`config.mk`:
```
export PLATFORM = ihp-sg13g2
export DESIGN_NAME = task_pkt_arbiter
export DESIGN_NICKNAME = d
export VERILOG_FILES = /design/src/rtl/task_pkg.sv /design/src/rtl/task_rr_picker.sv /design/src/rtl/task_pkt_arbiter.sv
export SDC_FILE = /design/constraint.sdc
export NUM_CORES = 1
export LEC_CHECK = 0
export BUFFER_PORTS_ARGS = -buffer_cell sg13g2_buf_2
export CAP_MARGIN = 20
export CORE_MARGIN = 22
export CORE_UTILIZATION = 24
export CTS_BUF_LIST = sg13g2_buf_4 sg13g2_buf_8 sg13g2_buf_16
export DETAILED_ROUTE_END_ITERATION = 12
export PLACE_DENSITY = 0.57
export SLEW_MARGIN = 15
export SYNTH_ARGS = -nofsm -noshare
export SYNTH_HDL_FRONTEND = slang
export SYNTH_HIERARCHICAL = 1
export SYNTH_SLANG_ARGS = --single-unit
```
`constraint.sdc`:
```
create_clock -name clk -period 1.7 [get_ports clk]
set_input_delay 0.34 -clock clk [delete_from_list [all_inputs] [get_ports clk]]
set_output_delay 0.34 -clock clk [all_outputs]
set_load 0.1 [all_outputs]
```
`src/rtl/task_pkg.sv`:
```
// Shared task constants: per-task packet sizes, task id type and size lookup.
package task_pkg;

  localparam int NUM_TASKS = 10;

  typedef logic [3:0] task_id_t;

  localparam logic [11:0] TASK1_SIZE  = 12'd81;
  localparam logic [11:0] TASK2_SIZE  = 12'd81;
  localparam logic [11:0] TASK3_SIZE  = 12'd27;
  localparam logic [11:0] TASK4_SIZE  = 12'd120;
  localparam logic [11:0] TASK5_SIZE  = 12'd256;
  localparam logic [11:0] TASK6_SIZE  = 12'd50;
  localparam logic [11:0] TASK7_SIZE  = 12'd50;
  localparam logic [11:0] TASK8_SIZE  = 12'd160;
  localparam logic [11:0] TASK9_SIZE  = 12'd40;
  localparam logic [11:0] TASK10_SIZE = 12'd64;

  // Index is 0-based; task N of the size table lives at index N-1.
  function automatic logic [11:0] task_size(input task_id_t id);
    case (id)
      4'd0:    return TASK1_SIZE;
      4'd1:    return TASK2_SIZE;
      4'd2:    return TASK3_SIZE;
      4'd3:    return TASK4_SIZE;
      4'd4:    return TASK5_SIZE;
      4'd5:    return TASK6_SIZE;
      4'd6:    return TASK7_SIZE;
      4'd7:    return TASK8_SIZE;
      4'd8:    return TASK9_SIZE;
      4'd9:    return TASK10_SIZE;
      default: return 12'd1;
    endcase
  endfunction

endpackage

```
`src/rtl/task_rr_picker.sv`:
```
// Combinational round-robin select: first candidate strictly after last_grant, wrapping.
module task_rr_picker
  import task_pkg::*;
#(
  parameter int N_REQ = NUM_TASKS
) (
  input  logic [N_REQ-1:0] cand_i,
  input  task_id_t         last_grant_i,
  output task_id_t         grant_o,
  output logic             found_o
);

  logic     hi_found;
  logic     lo_found;
  task_id_t hi_idx;
  task_id_t lo_idx;

  // Descending scan so the lowest index wins; "hi" covers indices above last_grant.
  always_comb begin
    hi_found = 1'b0;
    lo_found = 1'b0;
    hi_idx   = '0;
    lo_idx   = '0;
    for (int i = N_REQ - 1; i >= 0; i--) begin
      if (cand_i[i]) begin
        lo_found = 1'b1;
        lo_idx   = task_id_t'(i);
        if (i > int'(last_grant_i)) begin
          hi_found = 1'b1;
          hi_idx   = task_id_t'(i);
        end
      end
    end
    found_o = lo_found;
    grant_o = hi_found ? hi_idx : lo_idx;
  end

endmodule

```
`src/rtl/task_pkt_arbiter.sv`:
```
// Round-robin packet arbiter merging per-task byte streams into one stream.
// Optional per-task completed-packet counters when TASK_ARB_PKT_CNT_EN is defined.
module task_pkt_arbiter #(
  parameter int NUM_TASKS = task_pkg::NUM_TASKS,
  parameter int DATA_W    = 8
) (
  input  logic                        clk,
  input  logic                        rst_n,
  input  logic [NUM_TASKS-1:0]        task_en_i,
  input  logic [NUM_TASKS-1:0]        req_valid_i,
  input  logic [NUM_TASKS*DATA_W-1:0] req_data_i,
  output logic [NUM_TASKS-1:0]        req_ready_o,
  output logic                        m_valid_o,
  output logic [DATA_W-1:0]           m_data_o,
  output logic                        m_last_o,
  output logic [3:0]                  m_task_o,
  input  logic                        m_ready_i,
`ifdef TASK_ARB_PKT_CNT_EN
  output logic [NUM_TASKS*16-1:0]     pkt_cnt_o,
`endif
  output logic                        busy_o
);

  import task_pkg::*;

  typedef enum logic {IDLE, XFER} state_t;

  state_t      state_q, state_d;
  task_id_t    grant_q, grant_d;
  task_id_t    last_grant_q, last_grant_d;
  logic [8:0]  cnt_q, cnt_d;

  task_id_t    pick_grant;
  logic        pick_found;
  logic        sel_valid;
  logic        is_last;
  logic        hs;
  logic [DATA_W-1:0] lane [NUM_TASKS];

  for (genvar g = 0; g < NUM_TASKS; g++) begin : g_lane
    assign lane[g] = req_data_i[g*DATA_W +: DATA_W];
  end

  task_rr_picker #(.N_REQ(NUM_TASKS)) u_picker (
    .cand_i       (req_valid_i & task_en_i),
    .last_grant_i (last_grant_q),
    .grant_o      (pick_grant),
    .found_o      (pick_found)
  );

  assign sel_valid = req_valid_i[grant_q];
  assign is_last   = ({3'b000, cnt_q} == (task_size(grant_q) - 12'd1));
  assign hs        = (state_q == XFER) && sel_valid && m_ready_i;
  assign m_task_o  = grant_q;

  always_comb begin
    state_d      = state_q;
    grant_d      = grant_q;
    last_grant_d = last_grant_q;
    cnt_d        = cnt_q;
    m_valid_o    = 1'b0;
    m_data_o     = '0;
    m_last_o     = 1'b0;
    req_ready_o  = '0;
    busy_o       = 1'b0;
    case (state_q)
      IDLE: begin
        if (pick_found) begin
          grant_d = pick_grant;
          cnt_d   = '0;
          state_d = XFER;
        end
      end
      XFER: begin
        busy_o               = 1'b1;
        m_valid_o            = sel_valid;
        m_data_o             = lane[grant_q];
        m_last_o             = sel_valid && is_last;
        req_ready_o[grant_q] = m_ready_i;
        if (hs) begin
          cnt_d = cnt_q + 9'd1;
          if (is_last) begin
            last_grant_d = grant_q;
            state_d      = IDLE;
          end
        end
      end
      default: state_d = IDLE;
    endcase
  end

  always_ff @(posedge clk or negedge rst_n) begin
    if (!rst_n) begin
      state_q      <= IDLE;
      grant_q      <= '0;
      last_grant_q <= task_id_t'(NUM_TASKS - 1);
      cnt_q        <= '0;
    end else begin
      state_q      <= state_d;
      grant_q      <= grant_d;
      last_grant_q <= last_grant_d;
      cnt_q        <= cnt_d;
    end
  end

`ifdef TASK_ARB_PKT_CNT_EN
  logic        pkt_done;
  logic [15:0] pkt_cnt_q [NUM_TASKS];
  logic [15:0] pkt_cnt_d [NUM_TASKS];

  assign pkt_done = hs && is_last;

  always_comb begin
    for (int i = 0; i < NUM_TASKS; i++) pkt_cnt_d[i] = pkt_cnt_q[i];
    if (pkt_done) pkt_cnt_d[grant_q] = pkt_cnt_q[grant_q] + 16'd1;
  end

  always_ff @(posedge clk or negedge rst_n) begin
    if (!rst_n) begin
      for (int i = 0; i < NUM_TASKS; i++) pkt_cnt_q[i] <= '0;
    end else begin
      for (int i = 0; i < NUM_TASKS; i++) pkt_cnt_q[i] <= pkt_cnt_d[i];
    end
  end

  for (genvar g = 0; g < NUM_TASKS; g++) begin : g_cnt_out
    assign pkt_cnt_o[g*16 +: 16] = pkt_cnt_q[g];
  end
`endif

endmodule

```
==> results of run 1 <==
## through the flow
step | instance area (sq um) | total power (uW) | util, % | std cells | hold WS, ns
3_3_place_gp | 6340 | 4820 | 36.0 | 482 | 0.311
3_5_place_dp | 6340 | 4850 | 36.0 | 482 | 0.310
4_1_cts | 6620 | 5230 | 37.7 | 502 | 0.325
2_1_floorplan | 4410 | 3310 | - | 329 | 0.299
5_1_grt | 6850 | 5640 | 39.0 | 514 | 0.346
6_report | 6850 | 5400 | 39.0 | 514 | 0.324
## repair_timing
item,in CTS,in global routing
resized for setup,22,16
setup buffers,12,14
pin swaps,6,17
setup endpoints to repair,11,16
## sequential cells by signal, summed over array words and instances, names as in the netlist
name,flops
last_grant_q,4
state_q,1
cnt_q,9
m_task_o,4
## how the worst max path moves through the flow
stage,startpoint,endpoint,cells past startpoint
after floorplan,m_task_o[0]$_DFFE_PN0P_,m_last_o,7
after global placement,m_task_o[0]$_DFFE_PN0P_,m_last_o,7
after detailed placement,m_task_o[0]$_DFFE_PN0P_,m_last_o,7
after CTS,m_task_o[0]$_DFFE_PN0P_,m_last_o,7
after global routing,m_task_o[0]$_DFFE_PN0P_,m_last_o,8
final,m_task_o[1]$_DFFE_PN0P_,m_last_o,7
## area by class of cell
cell class | instances | area share, %
inverter | 20 | 1.72
timing repair buffer | 193 | 37.4
multi-input combinational | 275 | 46.6
clock buffer | 5 | 1.06
clock inverter | 3 | 0.238
sequential | 18 | 13.0
## worst reg2reg max path: stages, from the launching register on
cell and delay (ns):
dfrbpq_2 0.24, buf_8 0.11, mux2_1 0.15, a22oi_1 0.09
o21ai_1 0.16, buf_1 0.16, o21ai_1 0.16, nor3_2 0.14
buf_8 0.11, mux2_1 0.15
## power by group through the flow
stage | logic (uW) | clock network [uW] | registers (uW)
final | 4330 | 213 | 865
after global routing | 4530 | 235 | 880
after CTS | 4150 | 217 | 860
after detailed placement | 3980 | 0 | 873
after global placement | 3950 | 0 | 871
after floorplan | 2320 | 0 | 988
## synthesized netlist by cell type, drive strengths merged
library cell,instances,share of area [%]
nor3,11,2.5
nand2,24,4.2
or4,3,1.0
and3,1,0.30
and4,1,0.34
inv,20,2.6
mux4,9,8.0
buf,16,4.5
nand3,12,2.6
a22oi,17,4.3
a21o,8,2.4
nor4,6,1.5
a21oi,19,4.0
a221oi,12,4.1
or3,5,1.5
or2,4,0.85
nor2b,11,2.5
nand4,7,1.8
xor2,3,1.0
nor2,34,5.9
dfrbpq,18,21
o21ai,27,5.7
nand3b,2,0.60
mux2,19,8.1
and2,25,5.3
nand2b,11,2.3
xnor2,4,1.4
## cell families after synthesis
family / count (synthesis) / share of synthesized area, %
AND/OR/NAND/NOR: 157 / 33.2
buffers and inverters: 36 / 7.06
flip-flops: 18 / 20.7
AO/OA/AOI/OAI: 83 / 20.6
XOR/XNOR: 7 / 2.38
multiplexers: 28 / 16.1
## cells in the final DEF (no fill, tap or decap), types with 5 or more instances in the layout
cell type,count
a21oi_1,17
buf_4,5
o21ai_1,27
buf_8,9
nor4_1,5
a21o_1,7
a22oi_1,17
a221oi_1,12
and2_1,21
nand3_1,12
buf_2,120
inv_1,20
mux2_1,19
nand4_1,7
mux4_1,9
nand2b_1,11
nor2b_1,9
buf_1,43
buf_16,21
nor2_1,18
or3_1,5
nor2_2,16
nor3_1,7
dfrbpq_1,14
nand2_1,22
## routing by layer
metal	wire length, um	part of all wire [%]
Metal2	7040	46
Metal3	7790	51
Metal4	432	2.8
Metal5	0	0
==> qor.csv, run 1 <==
metric,value,unit
r2r endpoint,last_grant_q[3]$_DFFE_PN1P_,
Multi-input gate area,0.00319,sq mm
CP arrival,1.48,ns
first-pass GRT wire length,22300,um
GR Layer Usage Metal2,14.4,%
"Hold Vio Cnt, Final",0,
reg2reg start,m_task_o[0]$_DFFE_PN0P_,
number of port buffers,127,
max-slew violations,0,
worst min path class,flop to flop,
Worst Setup End Kind,output pin,
violated checks,negative setup slack,
max incr delay on CP,0.25,ns
Reg power frac,16.0,%
largest vdd supply drop,10.3,mV
dpl hpwl,13100,um
hold path cells,1,
post-layout min period,1.82,ns
clk root buf,buf_4,
GRT Metal4 Usage,0,%
pins over their fanout limit,0,
synth-to-layout area growth,60.6,%
fin worst setup slack,-0.124,ns
Final nets,616,
critical hold path startpoint,last_grant_q[3]$_DFFE_PN1P_,
Avg Inst Size Synth,13.0,sq um
# Taps,0,
combinational power share,80.1,%
Lkg Pwr,0.719,uW
Synth cell types,36,
Worst R2R Path Depth,9,
later-pin clock latency in the skew report,0.19,ns
synthesized instance count,329,
CTS Hold Bufs,0,
Metal3 GRT Util,11.4,%
Crit Path Max Fanout,7,
FF-to-FF setup slack,0.13,ns
TritonCTS Sinks,18,
Die Wd,177,um
area of the mapped netlist,0.00427,sq mm
Yosys warning count,4,
Hold EP,last_grant_q[3]$_DFFE_PN1P_,
Final setup viols,1,
worst slew pin tran,0.279,ns
CP top delay family,simple AND/OR/NAND/NOR gates,
setup TNS,-0.124,ns
Int Pwr,2930,uW
Buf/Inv on CP,2,
share of cells above drive strength 1,37.7,%
initial DRC count,200,
core area,0.0176,sq mm
remaining antenna violation count after routing,0,
pre-CTS setup slack,0.0652,ns
slowest stage cell on the critical path,nor4_2,
GR Overflow Total,0,
Tot GR Track Use,6.38,%
number of fill cells,1173,
Die Area,0.0315,sq mm
Syn Nets,432,
post-synthesis register bit count,18,
Worst Path Required,1.36,ns
crit share post-route,107,%
Routed wire per std cell,29.7,um
pwr/cell area,788,mW/mm^2
number of global-route vias before repair,3195,
DRC viols,0,
Switching Fraction,45.9,%
total number of vias,3143,
Switch Pwr,2480,uW
final estimated routing congestion in global placement,0.636,
relative slew slack,88.9,%
Top Ports,128,
CTS Buffer Depth,2,
effective utilization at floorplan,24.3,%
antenna violations before repair,0,
H-tree depth,2,
max-cap viol count,0,
crit start category,flop,
Max Fclk,548,MHz
vias per std cell,6.11,
worst setup path class,flop to output pin,
clk slew on worst S/H paths,0.04,ns
register area,889,sq um
CP Cell Sequence,buf_1 > nor2_2 > xnor2_1 > a221oi_1 > or4_1 > nor4_2 > buf_16,
clock share of power,3.9,%
gr busiest metal,Metal2,
CTS tree,built,
RSZ-0062 raised after global routing,yes,
status,"complete, but fails checks",
TritonCTS Buffers,5,
TritonRoute pass-1 iters,4,
num rows,35,
largest net degree at the start of global routing,9,
drt total wl,15300,um
Final Skew,0.00536,ns
Die Y,177,um
sequential share of the synthesized area,20.7,%
number of diodes,0,
(Power assumes the default switching activity.)
==> run 2, diff against run 1 <==
--- a/config.mk
+++ b/config.mk
@@ -7,11 +7,11 @@
 export LEC_CHECK = 0
 export BUFFER_PORTS_ARGS = -buffer_cell sg13g2_buf_2
 export CAP_MARGIN = 20
-export CORE_MARGIN = 22
-export CORE_UTILIZATION = 24
+export CORE_UTILIZATION = 41
 export CTS_BUF_LIST = sg13g2_buf_4 sg13g2_buf_8 sg13g2_buf_16
 export DETAILED_ROUTE_END_ITERATION = 12
-export PLACE_DENSITY = 0.57
+export PLACE_DENSITY = 0.82
+export SKIP_LAST_GASP = 1
 export SLEW_MARGIN = 15
 export SYNTH_ARGS = -nofsm -noshare
 export SYNTH_HDL_FRONTEND = slang
==> run 2 against run 1 <==
The run still ends with negative setup slack unresolved; die area decreased by 40%; hold slack improved by 0.0017 ns; utilization increased by 25 points; critical path type unchanged; highest routed layer unchanged.
==> qor.csv, run 2 (synthesis gave the netlist of run 1 again) <==
metric,value,unit,change
remaining antenna violation count after routing,0,,unchanged
Tot GR Track Use,9.78,%,+3.4 points
number of port buffers,127,,unchanged
TritonCTS Sinks,18,,unchanged
Crit Path Max Fanout,5,,-2
Die Area,0.0188,sq mm,-40%
Min Hold Slack,0.326,ns,+0.00173 ns
RSZ-0062 raised after global routing,yes,,
# Taps,0,,unchanged
max-cap viol count,0,,unchanged
TritonRoute pass-1 iters,4,,unchanged
violated checks,negative setup slack,,
Die Y,137,um,-23%
largest vdd supply drop,8.20,mV,-20%
num rows,26,,-26%
Final Core Density,64.3,%,+25 points
"most common cell after layout, fill and taps aside",buf_2,,
CTS tree,built,,
DRC viols,0,,unchanged
drt total wl,14100,um,-7.8%
H-tree depth,2,,unchanged
later-pin clock latency in the skew report,0.19,ns,about the same
crit share post-route,108,%,+0.19 points
most frequent cells in the layout,"buf_2 (128), buf_1 (35), o21ai_1 (27)",,
synth-to-layout area growth,50.7,%,
Multi-input gate area,0.00320,sq mm,+0.17%
Final setup viols,3,,+2
status,"complete, but fails checks",,
largest reg by FF count,cnt_q,,
register area,889,sq um,unchanged
Final nets,608,,-1.3%
TritonCTS Buffers,5,,unchanged
core area,0.0100,sq mm,-43%
Largest register FFs,9,,unchanged
number of global-route vias before repair,3164,,-0.97%
Worst Setup End Kind,output pin,,
worst min path class,flop to flop,,
pwr/cell area,808,mW/mm^2,+2.5%
worst setup path class,flop to output pin,,
Lkg Pwr,0.281,uW,-61%
Final Non-Filler Cells,506,,-1.6%
dpl hpwl,11400,um,-13%
largest net degree at the start of global routing,9,,unchanged
GR Overflow Total,0,,unchanged
"Hold Vio Cnt, Final",0,,unchanged
worst slew pin tran,0.276,ns,-0.00282 ns
Max Fclk,547,MHz,-0.18%
antenna violations before repair,0,,unchanged
number of diodes,0,,unchanged
pins over their fanout limit,0,,unchanged
first-pass GRT wire length,21200,um,-4.8%
clk slew on worst S/H paths,0.04,ns,about the same
CTS Hold Bufs,0,,unchanged
Final Skew,0.00370,ns,-0.00166 ns
vias per std cell,6.39,,+4.4%
Routed wire per std cell,27.8,um,-6.4%
fin worst setup slack,-0.128,ns,-0.00327 ns
CTS Buffer Depth,2,,unchanged
initial DRC count,259,,+30%
crit start category,flop,,
CP arrival,1.49,ns,about the same
number of fill cells,515,,-56%
total number of vias,3231,,+2.8%
clk root buf,buf_4,,
relative slew slack,89.0,%,+0.11 points
max-slew violations,0,,unchanged
post-layout min period,1.83,ns,+0.00327 ns
effective utilization at floorplan,42.7,%,+18 points
Worst Path Required,1.36,ns,about the same
share of cells above drive strength 1,38.5,%,+0.79 points
Placed Cells,473,,-1.9%
Top Ports,128,,unchanged
final estimated routing congestion in global placement,0.592,,-6.9%
Die Wd,137,um,-23%
## run 2: cell types whose count changed in the layout (fill, tap and decap cells not counted), sizes merged
cell | before | now
buf | 198 | 190
## run 2: final cells by class
cell class              count  share of cell area, %
inverters                  20                   1.83
repair buffers            185                   33.2
flip-flops and latches     18                   13.8
clock inverters             3                  0.254
multi-input cells         275                   49.7
clock buffers               5                   1.13
## run 2: critical path, stage by stage, from the launching register on
cell and delay, ns:
dfrbpq_2 0.22, buf_2 0.10, and2_1 0.08, a221oi_1 0.16
a21o_1 0.16, nand4_1 0.19, nor4_2 0.23, buf_16 0.15
## run 2: stage by stage
stage	worst slack [ns]	TNS, ns	power, uW	cell area (sq um)
3_5_place_dp	0.0379	0	4670	5990
6_report	-0.128	-0.179	5200	6430
2_1_floorplan	-0.359	-0.782	3310	4410
4_1_cts	-0.112	-0.194	4950	6160
3_3_place_gp	0.0967	0	4620	5990
5_1_grt	-0.235	-1.02	5440	6430
## run 2: report_power, final
group / total [uW] / internal (uW) / switching, uW
logic: 4120 / 1880 / 2240
clock network: 213 / 113 / 99.9
registers: 863 / 750 / 112
total: 5200 / 2750 / 2450
## run 2: what timing repair did
item	in CTS	in global routing
resized for setup	13	27
cloned	0	0
setup buffers	7	19
setup endpoints to repair	11	18
pin swaps	4	12
## run 2: path summary, 6_finish.rpt
kind	start	end	slack (ns)	cells past startpoint
min	last_grant_q[3]$_DFFE_PN1P_	last_grant_q[3]$_DFFE_PN1P_	0.33	1
max in group asynchronous	rst_n	last_grant_q[0]$_DFFE_PN1P_	0.99	2
min reg2reg	last_grant_q[3]$_DFFE_PN1P_	last_grant_q[3]$_DFFE_PN1P_	0.33	1
max	m_task_o[0]$_DFFE_PN0P_	m_last_o	-0.13	7
max reg2reg	m_task_o[0]$_DFFE_PN0P_	last_grant_q[1]$_DFFE_PN0P_	0.05	9
min in group asynchronous	rst_n	cnt_q[2]$_DFFE_PN0P_	0.41	1
## run 2: routing by layer
layer   wire [um]  GRT usage, %
Metal2       7570          25.9
Metal3       5730          14.4
Metal4        767         0.269
Metal5          0             0
==> run 3, diff against run 2 <==
--- a/config.mk
+++ b/config.mk
@@ -7,13 +7,14 @@
 export LEC_CHECK = 0
 export BUFFER_PORTS_ARGS = -buffer_cell sg13g2_buf_2
 export CAP_MARGIN = 20
-export CORE_UTILIZATION = 41
+export CORE_UTILIZATION = 50
 export CTS_BUF_LIST = sg13g2_buf_4 sg13g2_buf_8 sg13g2_buf_16
 export DETAILED_ROUTE_END_ITERATION = 12
-export PLACE_DENSITY = 0.82
+export PLACE_DENSITY = 0.95
 export SKIP_LAST_GASP = 1
 export SLEW_MARGIN = 15
 export SYNTH_ARGS = -nofsm -noshare
 export SYNTH_HDL_FRONTEND = slang
 export SYNTH_HIERARCHICAL = 1
 export SYNTH_SLANG_ARGS = --single-unit
+export TNS_END_PERCENT = 20
==> run 3 against run 2 <==
The run still ends with negative setup slack unresolved; register-to-register slack lost 0.23 ns; die area fell by 14%; power increased by 4.5%; hold slack improved by 0.0077 ns; sequential share of layout area fell by 0.38 points; sequential power increased by 1%; combinational power up 5.1%; flip-flop and latch count unchanged; critical endpoint unchanged; largest cell class unchanged.
==> qor.csv, run 3 (synthesis gave the netlist of run 1 again) <==
metric,value,unit,change
status,"complete, but fails checks",,
violated checks,negative setup slack,,
"Hold Vio Cnt, Final",0,,unchanged
Min Hold Slack,0.334,ns,+0.00765 ns
TritonCTS Buffers,5,,unchanged
CP arrival,1.55,ns,+0.06 ns
CP top delay family,buffers and inverters,,
Crit path depth,8,,+1
Placed Cells,478,,+1.1%
initial DRC count,403,,+56%
Routed wire per std cell,32.7,um,+18%
final estimated routing congestion in global placement,0.629,,+6.3%
total number of vias,3561,,+10%
DRC viols,0,,unchanged
# Taps,0,,unchanged
CP startpoint,m_task_o[0]$_DFFE_PN0P_,,
Critical Path Sink,m_last_o,,
CTS Hold Bufs,0,,unchanged
fin worst setup slack,-0.192,ns,-0.0639 ns
Final setup viols,27,,+24
GR Overflow Total,0,,unchanged
TritonCTS Sinks,18,,unchanged
Lkg Pwr,0.189,uW,-33%
setup TNS,-2.22,ns,-2.04 ns
pwr/cell area,821,mW/mm^2,+1.6%
Max Fclk,529,MHz,-3.4%
crit share post-route,111,%,+3.8 points
max-cap viol count,0,,unchanged
number of global-route vias before repair,3374,,+6.6%
largest net degree at the start of global routing,9,,unchanged
clock share of power,4.1,%,about the same
Buf/Inv on CP,3,,+1
remaining antenna violation count after routing,0,,unchanged
Switch Pwr,2610,uW,+6.4%
pins over their fanout limit,0,,unchanged
RSZ-0062 raised after global routing,yes,,
Die Area,0.0162,sq mm,-14%
hold path cells,1,,unchanged
worst slew pin tran,0.285,ns,+0.00878 ns
worst min path class,flop to flop,,
largest reg by FF count,cnt_q,,
CTS Buffer Depth,2,,unchanged
Int Pwr,2820,uW,+2.7%
number of fill cells,273,,-47%
later-pin clock latency in the skew report,0.19,ns,about the same
number of diodes,0,,unchanged
number of port buffers,127,,unchanged
Reg power frac,16.1,%,-0.5 points
Final Core Density,79.5,%,+15 points
r2r endpoint,last_grant_q[2]$_DFFE_PN0P_,,
antenna violations before repair,0,,unchanged
worst setup path class,flop to output pin,,
H-tree depth,2,,unchanged
Die Y,127,um,-7.0%
Final nets,602,,-0.99%
max-slew violations,0,,unchanged
combinational power share,79.8,%,+0.5 points
Switching Fraction,48.1,%,+0.90 points
first-pass GRT wire length,24300,um,+14%
CP Cell Sequence,buf_1 > buf_8 > mux2_1 > a22oi_1 > o21ai_1 > nor2_2 > nor4_2 > buf_16,,
Worst R2R Path Depth,10,,+1
core area,0.00832,sq mm,-17%
reg2reg start,m_task_o[0]$_DFFE_PN0P_,,
Worst Path Required,1.36,ns,about the same
max incr delay on CP,0.24,ns,about the same
Top Ports,128,,unchanged
Crit Path Max Fanout,7,,+2
CTS tree,built,,
most frequent cells in the layout,"buf_2 (115), buf_1 (36), o21ai_1 (27)",,
TritonRoute pass-1 iters,5,,+1
effective utilization at floorplan,51.3,%,+8.6 points
clk slew on worst S/H paths,0.05,ns,about the same
Largest register FFs,9,,unchanged
"most common cell after layout, fill and taps aside",buf_2,,
largest vdd supply drop,12.5,mV,+53%
num rows,24,,-7.7%
share of cells above drive strength 1,35.8,%,-2.7 points
vias per std cell,7.12,,+12%
Tot GR Track Use,13.7,%,+3.9 points
dpl hpwl,12400,um,+9.0%
crit start category,flop,,
Worst Setup End Kind,output pin,,
relative slew slack,88.6,%,-0.35 points
post-layout min period,1.89,ns,+0.0639 ns
Final Non-Filler Cells,500,,-1.2%
clk root buf,buf_4,,
slowest stage cell on the critical path,dfrbpq_2,,
FF-to-FF setup slack,-0.18,ns,-0.23 ns
drt total wl,16400,um,+16%
pre-CTS setup slack,-0.00276,ns,-0.0407 ns
synth-to-layout area growth,55.0,%,
Final Skew,0.00873,ns,+0.00503 ns
Die Wd,127,um,-7.0%
run 3: cell type report:
cell class	instances	area, sq um	area share [%]
inverter	20	111	1.67
clock buffer	5	72.6	1.10
sequential	18	889	13.4
clock inverter	3	16.3	0.247
timing repair buffer	179	2350	35.5
multi-input combinational	275	3180	48.0
run 3: power groups by stage:
stage,Clock (uW),Combinational [uW],Sequential (uW)
floorplan,0,2290,988
global placement,0,3850,855
detailed placement,0,3970,866
CTS,225,4120,862
global route,244,4480,885
finish,222,4330,873
run 3: how the worst min path moves through the flow:
stage | slack (ns) | endpoint | startpoint
6_report | 0.33 | last_grant_q[3]$_DFFE_PN1P_ | last_grant_q[3]$_DFFE_PN1P_
5_1_grt | 0.34 | last_grant_q[3]$_DFFE_PN1P_ | last_grant_q[3]$_DFFE_PN1P_
4_1_cts | 0.33 | last_grant_q[3]$_DFFE_PN1P_ | last_grant_q[3]$_DFFE_PN1P_
3_5_place_dp | 0.31 | last_grant_q[0]$_DFFE_PN1P_ | last_grant_q[0]$_DFFE_PN1P_
3_3_place_gp | 0.31 | last_grant_q[3]$_DFFE_PN1P_ | last_grant_q[3]$_DFFE_PN1P_
2_1_floorplan | 0.30 | last_grant_q[0]$_DFFE_PN1P_ | last_grant_q[0]$_DFFE_PN1P_
run 3: worst reg2reg max path, stage by stage, from the launching register on:
cell      delay [ns]
dfrbpq_2        0.24
buf_1           0.11
buf_8           0.09
mux2_1          0.15
a22oi_1         0.09
o21ai_1         0.20
buf_1           0.13
buf_1           0.13
o21ai_1         0.16
nor3_2          0.23
mux2_1          0.22
run 3: layer usage:
layer | vias up | routed length (um) | track usage (%)
Metal5 | - | 132 | 0
Metal4 | 10 | 2260 | 2.48
Metal3 | 399 | 7030 | 20.3
Metal2 | 1589 | 6950 | 34.1
Metal1 | 1563 | - | -
run 3: stage by stage:
stage / area, sq um / power (uW)
after floorplan: 4370 / 3270
after global placement: 6290 / 4710
after detailed placement: 6290 / 4840
after CTS: 6500 / 5210
after global routing: 6620 / 5610
final: 6620 / 5430
run 3: repair_timing:
action,4_1_cts,5_1_grt
pin swaps,8,7
setup buffers,5,9
endpoints found under the hold margin,0,0
gates resized for setup,18,12
setup endpoints to repair,16,24
